$ cat src/rtl/rc_pkg.sv
// Shared constants, state encoding and report payload type for the RC report scheduler.
package rc_pkg;

  localparam int unsigned RC_CHANNELS = 7;
  localparam int unsigned RC_WIDTH    = 17;
  localparam int unsigned RC_SEL_W    = 3;
  localparam int unsigned RC_DATA_W   = 24;
  localparam int unsigned RC_CTRL_W   = 4;
  localparam int unsigned RC_CFG_W    = 24;
  localparam int unsigned RC_HOLD_W   = 8;

  localparam int unsigned CFG_EN_LSB  = 0;
  localparam int unsigned CFG_IVL_LSB = 8;
  localparam int unsigned CFG_CLR_OVR = 16;

  typedef enum logic {
    ST_IDLE = 1'b0,
    ST_SEND = 1'b1
  } state_e;

  typedef struct packed {
    logic [RC_CTRL_W-1:0] ctrl;
    logic [RC_DATA_W-1:0] data;
  } report_t;

  // Next round-robin start point: one past the served channel, wrapping at CHANNELS.
  function automatic logic [RC_SEL_W-1:0] rr_next(input logic [RC_SEL_W-1:0] sel);
    return (32'(sel) == RC_CHANNELS - 1) ? '0 : sel + RC_SEL_W'(1);
  endfunction

endpackage

$ cat src/rtl/rc_report_scheduler_if.sv
// Host report channel: scheduler drives the report, host answers with out_wr_rdy.
interface rc_report_scheduler_if;
  import rc_pkg::*;

  logic [RC_DATA_W-1:0] out_data;
  logic [RC_CTRL_W-1:0] out_ctrl;
  logic                 out_wr;
  logic                 out_wr_rdy;

  modport master (output out_data, output out_ctrl, output out_wr, input out_wr_rdy);
  modport slave  (input out_data, input out_ctrl, input out_wr, output out_wr_rdy);

endinterface

$ cat src/rtl/rc_rr_picker.sv
// Combinational round-robin selector: first set request at or after ptr, wrapping modulo CHANNELS.
module rc_rr_picker
  import rc_pkg::*;
(
  input  logic [RC_CHANNELS-1:0] req_i,
  input  logic [RC_SEL_W-1:0]    ptr_i,
  output logic                   any_c,
  output logic [RC_SEL_W-1:0]    grant_c
);

  int unsigned idx;

  // Walk from the farthest candidate back to ptr so the nearest request wins.
  always_comb begin
    any_c   = |req_i;
    grant_c = '0;
    idx     = 0;
    for (int unsigned k = RC_CHANNELS; k > 0; k--) begin
      idx = 32'(ptr_i) + k - 1;
      if (idx >= RC_CHANNELS) idx = idx - RC_CHANNELS;
      if (req_i[RC_SEL_W'(idx)]) grant_c = RC_SEL_W'(idx);
    end
  end

endmodule

$ cat src/rtl/rc_report_scheduler.sv
// Shares the host report channel between the RC report sources using capture slots,
// round-robin selection, per-channel rate holdoff and sticky overrun flags.
module rc_report_scheduler
  import rc_pkg::*;
#(
  parameter int unsigned RATE_DIV = 50000
) (
  input  logic                            clk,
  input  logic                            reset_n,
  input  logic [RC_CFG_W-1:0]             cfg_data,
  input  logic                            cfg_wr,
  input  logic [RC_CHANNELS-1:0]          ch_stb,
  input  logic [RC_CHANNELS*RC_WIDTH-1:0] ch_data,
  rc_report_scheduler_if.master           host,
  output logic [RC_CHANNELS-1:0]          pending,
  output logic [RC_CHANNELS-1:0]          overrun,
  output logic                            busy
);

  localparam int unsigned     PRE_W   = (RATE_DIV > 1) ? $clog2(RATE_DIV) : 1;
  localparam logic [PRE_W-1:0] PRE_MAX = PRE_W'(RATE_DIV - 1);

  state_e                 state_q, state_d;
  report_t                rep_q, rep_d;
  logic                   out_wr_q, out_wr_d;
  logic                   busy_q;
  logic [RC_SEL_W-1:0]    ch_sel_q, ch_sel_d;
  logic [RC_SEL_W-1:0]    rr_ptr_q, rr_ptr_d;
  logic [RC_CHANNELS-1:0] enable_q, enable_d;
  logic [RC_CHANNELS-1:0] pending_q, pending_d;
  logic [RC_CHANNELS-1:0] overrun_q, overrun_d;
  logic [RC_HOLD_W-1:0]   interval_q, interval_d;
  logic [RC_WIDTH-1:0]    slot_q [RC_CHANNELS];
  logic [RC_WIDTH-1:0]    slot_d [RC_CHANNELS];
  logic [RC_HOLD_W-1:0]   hold_q [RC_CHANNELS];
  logic [RC_HOLD_W-1:0]   hold_d [RC_CHANNELS];
  logic [PRE_W-1:0]       pre_q, pre_d;

  logic                   tick_c;
  logic                   accept_c;
  logic                   any_c;
  logic [RC_SEL_W-1:0]    grant_c;
  logic [RC_CHANNELS-1:0] cap_c;
  logic [RC_CHANNELS-1:0] elig_c;
  logic [RC_CHANNELS-1:0] new_en_c;
  logic [RC_WIDTH-1:0]    grant_data_c;
  logic                   unused_cfg;

  assign tick_c   = (pre_q == PRE_MAX);
  assign pre_d    = tick_c ? '0 : pre_q + PRE_W'(1);
  assign accept_c = (state_q == ST_SEND) & out_wr_q & host.out_wr_rdy;
  assign cap_c    = ch_stb & enable_q;
  assign new_en_c = cfg_data[CFG_EN_LSB +: RC_CHANNELS];

  assign unused_cfg = ^{cfg_data[RC_CFG_W-1:CFG_CLR_OVR+1], cfg_data[CFG_IVL_LSB-1:RC_CHANNELS]};

  // Configuration, capture slots, holdoff counters and eligibility.
  always_comb begin
    enable_d   = enable_q;
    interval_d = interval_q;
    pending_d  = pending_q;
    overrun_d  = overrun_q;
    slot_d     = slot_q;
    hold_d     = hold_q;
    elig_c     = '0;
    if (cfg_wr) begin
      enable_d   = new_en_c;
      interval_d = cfg_data[CFG_IVL_LSB +: RC_HOLD_W];
      if (cfg_data[CFG_CLR_OVR]) overrun_d = '0;
    end
    for (int unsigned i = 0; i < RC_CHANNELS; i++) begin
      if (accept_c && (ch_sel_q == RC_SEL_W'(i))) begin
        pending_d[i] = 1'b0;
        hold_d[i]    = interval_q;
      end else if (tick_c && (hold_q[i] != '0)) begin
        hold_d[i] = hold_q[i] - RC_HOLD_W'(1);
      end
      // A capture racing the accept of the same channel re-arms pending without an overrun.
      if (cap_c[i]) begin
        slot_d[i]    = ch_data[RC_WIDTH*i +: RC_WIDTH];
        pending_d[i] = 1'b1;
        if (pending_q[i] && !(accept_c && (ch_sel_q == RC_SEL_W'(i)))) overrun_d[i] = 1'b1;
      end
      if (cfg_wr && !new_en_c[i]) pending_d[i] = 1'b0;
      elig_c[i] = pending_q[i] & enable_q[i] & (hold_q[i] == '0);
    end
  end

  rc_rr_picker u_picker (
    .req_i   (elig_c),
    .ptr_i   (rr_ptr_q),
    .any_c   (any_c),
    .grant_c (grant_c)
  );

  // Report FSM: latch the granted slot in IDLE, hold it in SEND until the host accepts.
  always_comb begin
    state_d      = state_q;
    rep_d        = rep_q;
    out_wr_d     = out_wr_q;
    ch_sel_d     = ch_sel_q;
    rr_ptr_d     = rr_ptr_q;
    grant_data_c = '0;
    for (int unsigned i = 0; i < RC_CHANNELS; i++) begin
      if (grant_c == RC_SEL_W'(i)) grant_data_c = slot_q[i];
    end
    case (state_q)
      ST_IDLE: begin
        if (any_c) begin
          rep_d.data = RC_DATA_W'(grant_data_c);
          rep_d.ctrl = RC_CTRL_W'(grant_c);
          out_wr_d   = 1'b1;
          ch_sel_d   = grant_c;
          state_d    = ST_SEND;
        end
      end
      ST_SEND: begin
        if (accept_c) begin
          out_wr_d = 1'b0;
          rr_ptr_d = rr_next(ch_sel_q);
          state_d  = ST_IDLE;
        end
      end
      default: state_d = ST_IDLE;
    endcase
  end

  always_ff @(posedge clk or negedge reset_n) begin
    if (!reset_n) begin
      state_q  <= ST_IDLE;
      rep_q    <= '0;
      out_wr_q <= 1'b0;
      busy_q   <= 1'b0;
      ch_sel_q <= '0;
      rr_ptr_q <= '0;
    end else begin
      state_q  <= state_d;
      rep_q    <= rep_d;
      out_wr_q <= out_wr_d;
      busy_q   <= (state_d != ST_IDLE);
      ch_sel_q <= ch_sel_d;
      rr_ptr_q <= rr_ptr_d;
    end
  end

  always_ff @(posedge clk or negedge reset_n) begin
    if (!reset_n) begin
      enable_q   <= '0;
      interval_q <= '0;
      pending_q  <= '0;
      overrun_q  <= '0;
      pre_q      <= '0;
      for (int unsigned i = 0; i < RC_CHANNELS; i++) begin
        slot_q[i] <= '0;
        hold_q[i] <= '0;
      end
    end else begin
      enable_q   <= enable_d;
      interval_q <= interval_d;
      pending_q  <= pending_d;
      overrun_q  <= overrun_d;
      pre_q      <= pre_d;
      slot_q     <= slot_d;
      hold_q     <= hold_d;
    end
  end

  assign host.out_data = rep_q.data;
  assign host.out_ctrl = rep_q.ctrl;
  assign host.out_wr   = out_wr_q;
  assign pending       = pending_q;
  assign overrun       = overrun_q;
  assign busy          = busy_q;

endmodule

$ cat src/flat_wrapper.sv
// flat-port wrapper written by rule: the top's interface ports become plain ports
module rc_report_scheduler_flat import rc_pkg::*;
#(
  parameter int unsigned RATE_DIV = 50000
)
  (clk, reset_n, cfg_data, cfg_wr, ch_stb, ch_data, pending, overrun, busy, host_out_data, host_out_ctrl, host_out_wr, host_out_wr_rdy);
  rc_report_scheduler_if host_i ();
  input  logic clk;
  input  logic reset_n;
  input  logic [RC_CFG_W-1:0] cfg_data;
  input  logic cfg_wr;
  input  logic [RC_CHANNELS-1:0] ch_stb;
  input  logic [RC_CHANNELS*RC_WIDTH-1:0] ch_data;
  output logic [RC_CHANNELS-1:0] pending;
  output logic [RC_CHANNELS-1:0] overrun;
  output logic busy;
  output wire logic [$bits(host_i.out_data)-1:0] host_out_data;
  output wire logic [$bits(host_i.out_ctrl)-1:0] host_out_ctrl;
  output wire logic [$bits(host_i.out_wr)-1:0] host_out_wr;
  input wire logic [$bits(host_i.out_wr_rdy)-1:0] host_out_wr_rdy;
  assign host_out_data = host_i.out_data;
  assign host_out_ctrl = host_i.out_ctrl;
  assign host_out_wr = host_i.out_wr;
  assign host_i.out_wr_rdy = host_out_wr_rdy;
  rc_report_scheduler #(.RATE_DIV(RATE_DIV)) u_core (.clk(clk), .reset_n(reset_n), .cfg_data(cfg_data), .cfg_wr(cfg_wr), .ch_stb(ch_stb), .ch_data(ch_data), .host(host_i), .pending(pending), .overrun(overrun), .busy(busy));
endmodule
$ cat config.mk
export PLATFORM = ihp-sg13g2
export DESIGN_NAME = rc_report_scheduler_flat
export DESIGN_NICKNAME = d
export VERILOG_FILES = /design/src/rtl/rc_pkg.sv /design/src/rtl/rc_report_scheduler_if.sv /design/src/rtl/rc_rr_picker.sv /design/src/rtl/rc_report_scheduler.sv /design/src/flat_wrapper.sv
export SDC_FILE = /design/constraint.sdc
export NUM_CORES = 1
export LEC_CHECK = 0
export BUFFER_PORTS_ARGS = -buffer_cell sg13g2_buf_2
export CAP_MARGIN = 20
export CELL_PAD_IN_SITES_DETAIL_PLACEMENT = 1
export CELL_PAD_IN_SITES_GLOBAL_PLACEMENT = 1
export CORE_MARGIN = 20
export CORE_UTILIZATION = 51
export DETAILED_ROUTE_END_ITERATION = 8
export GPL_TIMING_DRIVEN = 0
export PLACE_DENSITY = 0.86
export SYNTH_ARGS = -nofsm -noshare
export SYNTH_HDL_FRONTEND = slang
export SYNTH_HIERARCHICAL = 1
export SYNTH_SLANG_ARGS = --single-unit
$ cat constraint.sdc
create_clock -name clk -period 7.68 [get_ports clk]
set_clock_uncertainty 0.15 [all_clocks]
set_input_delay 0.768 -clock clk [delete_from_list [all_inputs] [get_ports clk]]
set_output_delay 0.768 -clock clk [all_outputs]
set_load 0.02 [all_outputs]
==> impl_metrics.csv <==
group,metric,value,unit
global_route,grt-ovfl-total,0,
cts,ctsResizeCount,0,
logic_synthesis,ys_types,36,
global_route,grt_pass1_wl,99100,µm
floorplan,fp.dieW,253,µm
final_layout,fin_nets,1734,
cts,cts_inserted_buffers,40,
power_and_ir_drop,powerDensity,119,mW/mm²
flow_run,drv_cap,0,
critical_path,critPathMostFrequentCell,"buf_1",
critical_path,worst-path-stages,19,
cts,cts_hold_buf,0,
cts,cts.clk_slew.worst_paths,0.03,ns
floorplan,ios,198,
routing,routed_via_density,7.41,
power_and_ir_drop,p_comb_frac,0.078,
power_and_ir_drop,pwr-share-seq,0.587,
logic_synthesis,syn_area,0.0232,mm²
critical_path,worstSetupStartpoint,"u_core/hold_q[48]",
critical_path,crit_fanout,8,
global_route,grt_util_all_layers,0.138,
global_route,grt_pass1_vias,11800,
placement,portBuffers,180,
cts,clk_latency,0.31,ns
critical_path,critPathMaxStageDelay,0.41,ns
sta,slew_violations,0,
final_layout,layout-drive-gt1-share,0.179,
routing,drcViolationCount,0,
floorplan,die_area,0.0641,mm²
global_route,grt_max_degree,9,
cts,clockBufferDepth,3,
critical_path,rrSetupSlack,3.44,ns
sta,relSlewSlack,0.782,
logic_synthesis,syn_inst,1238,
cts,cts.sinks,245,
placement,gp_congestion,0.585,
routing,drt_wl_total,68800,µm
floorplan,initial_utilization,0.525,
power_and_ir_drop,p_leak,1090,nW
critical_path,path_delay_family,"compound AO/OA/AOI/OAI gates",
critical_path,cpMaxStageDelayCell,"and3_1",
cts,cts_setup_buffers,0,
critical_path,r2r-start,"u_core/hold_q[48]",
routing,final_antenna_net_count,0,
status,status,"complete, no violations",
routing,dr_wl_metal3,29600,µm
critical_path,worst-path-buf-inv,5,
logic_synthesis,ys_seq_elements,245,
critical_path,crit_chain,"or3_1 -> buf_1 -> nor4_1 -> and3_1 -> mux2_1 -> and2_1 -> a21oi_1 -> o21ai_1 -> a21o_1 -> o21ai_1 -> a221oi_1 -> buf_2 -> buf_1 -> buf_1 -> buf_1 -> a21oi_1 -> o21ai_1 -> a221oi_1 -> a21oi_1",
critical_path,cp.required,7.70,ns
sta,hold_violations,0,
sta,drv_fanout,0,
cts,h-tree-depth,3,
placement,place_hpwl,51100,µm
floorplan,core_area,0.0442,mm²
sta,layout_min_cycle_time,4.24,ns
power_and_ir_drop,internal_power,2.68,mW
critical_path,critPathCapture,"u_core/host.out_data[0]",
logic_synthesis,ys_seq_area_frac,0.518,
sta,grt_setup_unrepaired,"false",
routing,drt_iter0_markers,921,
final_layout,antennaDiodeCount,0,
critical_path,reg2reg_to,"u_core/host.out_data[0]",
critical_path,endpoint_kind,"flip-flop",
cts,root_buffer,"buf_8",
routing,vias,11700,
global_route,antenna_found_initial,0,
sta,holdWs,0.138,ns
routing,routedWlPerCell,43.5,µm
floorplan,rows,55,
sta,tightest_slew,0.548,ns
floorplan,die_h,253,µm
sta,setup_violations,0,
power_and_ir_drop,switching_share,0.178,
routing,dr.pass1.iters,5,
critical_path,critPathLaunchType,"flip-flop",
final_layout,area_growth,18.1,%
sta,period_share,0.552,
critical_path,arrival,4.26,ns
routing,drt-metal2-wl,35300,µm
power_and_ir_drop,switchingPower,0.583,mW
logic_synthesis,yosysWarnings,5,
power_and_ir_drop,p_clk_frac,0.336,
floorplan,nWellTaps,0,
routing,route.metal4.wl,3840,µm
hold_path,min_path_type,"flip-flop to flip-flop",
power_and_ir_drop,vdd_drop_max,1.43,mV
logic_synthesis,syn_avg_cell_area,18.7,µm²
critical_path,worst_r2r_path_depth,19,
sta,final.setup.tns,0,ns
sta,fmax,236,MHz
cts,cts_tree,"built",
critical_path,worstSetupPathType,"flip-flop to flip-flop",
flip-flops by register name (all words and copies together) (netlist names), 3 cells and up:
name                  count
u_core/host.out_data     17
u_core/pre_q             16
u_core/pending            7
u_core/interval_q         8
u_core/slot_q           119
u_core/rr_ptr_q           3
u_core/enable_q           7
u_core/overrun            7
u_core/hold_q            56
u_core/ch_sel_q           3
layout make-up:
class / count / area, µm²
inverters: 37 / 201
fillers: 2690 / 16800
repair buffers: 293 / 2450
clock buffers: 42 / 1690
multi-input cells: 858 / 10000
tie cells: 8 / 58.1
plain buffers: 97 / 978
flip-flops and latches: 245 / 12000
layout by cell type, fill, tap and decap left out, types with 2 or more instances in the layout:
cell type / count
a22oi_1: 65
and3_1: 8
inv_1: 37
a221oi_1: 21
nor3_1: 23
buf_4: 15
buf_16: 32
nand2_1: 90
nand2b_1: 21
nor4_2: 7
nor4_1: 15
nand3_1: 20
and2_1: 21
dfrbpq_1: 245
mux2_1: 175
nand4_1: 15
nand3b_1: 5
nor2_1: 67
a21o_1: 8
nor3_2: 7
buf_1: 168
a21oi_1: 73
buf_8: 18
or4_1: 2
or3_1: 7
o21ai_1: 121
tielo: 8
nor2_2: 3
and4_1: 3
mux4_1: 7
buf_2: 199
nor2b_1: 22
xor2_1: 10
xnor2_1: 16
or2_1: 24
how the worst min path moves through the flow:
stage                                  startpoint  slack (ns)  cells past startpoint                       to
final                           u_core/overrun[0]        0.14                      2        u_core/overrun[0]
after floorplan              u_core/interval_q[2]        0.11                      2        u_core/hold_q[34]
after global placement          u_core/overrun[2]        0.12                      2        u_core/overrun[2]
after global routing            u_core/overrun[0]        0.15                      2        u_core/overrun[0]
after detailed placement  u_core/host.out_data[7]        0.13                      2  u_core/host.out_data[7]
after CTS                       u_core/overrun[0]        0.14                      2        u_core/overrun[0]
stage by stage:
stage                     instance area, µm²   util  total power [mW]  setup slack [ns]  cells
after floorplan                        23200      -              2.04              4.92   1245
after global placement                 24900  0.563              2.15              3.49   1425
after detailed placement               25700  0.581              2.16              3.69   1538
after CTS                              27400  0.619              3.26              3.62   1580
after global routing                   27400  0.619              3.33              3.19   1580
final                                  27400  0.619              3.27              3.44   1580
power groups by stage:
stage / Combinational, mW / Clock, mW / Sequential (mW)
global route: 0.269 / 1.13 / 1.93
global placement: 0.222 / 0 / 1.93
floorplan: 0.133 / 0 / 1.91
detailed placement: 0.241 / 0 / 1.92
finish: 0.254 / 1.10 / 1.92
CTS: 0.250 / 1.09 / 1.92
cell usage after synthesis (all sizes together):
cell type	number	area, µm²
a21o	8	102
a21oi	74	677
a221oi	21	305
a22oi	65	705
and2	21	191
and3	8	102
and4	3	43.5
buf	97	978
dfrbpq	245	12000
inv	37	201
mux2	175	3180
mux4	7	267
nand2	90	653
nand2b	21	191
nand3	20	181
nand3b	5	63.5
nand4	15	163
nor2	70	519
nor2b	22	200
nor3	30	323
nor4	22	316
o21ai	121	1100
or2	24	218
or3	7	88.9
or4	3	45.4
tielo	1	7.26
xnor2	16	232
xor2	10	145
tightest hold or removal path: stages, from the launching register on:
cell and delay [ns]:
dfrbpq_1 0.17, nand2_1 0.04, o21ai_1 0.04
layer usage:
metal / part of all wire / global-route usage
Metal2: 0.51 / 0.349
Metal3: 0.43 / 0.210
Metal4: 0.056 / 0.00924
Metal5: 0.00070 / 0
cells by family after synthesis:
family                    after synthesis  synth area share
and+or+nand+nor                       361             0.142
AOI/OAI and AO/OA                     289             0.124
DFF                                   245             0.518
muxes                                 182             0.148
buffers and inverters                 134            0.0509
xor gates and xnor gates               26            0.0163
other                                   1          0.000313
No activity file was read; power rests on OpenSTA's default activity.
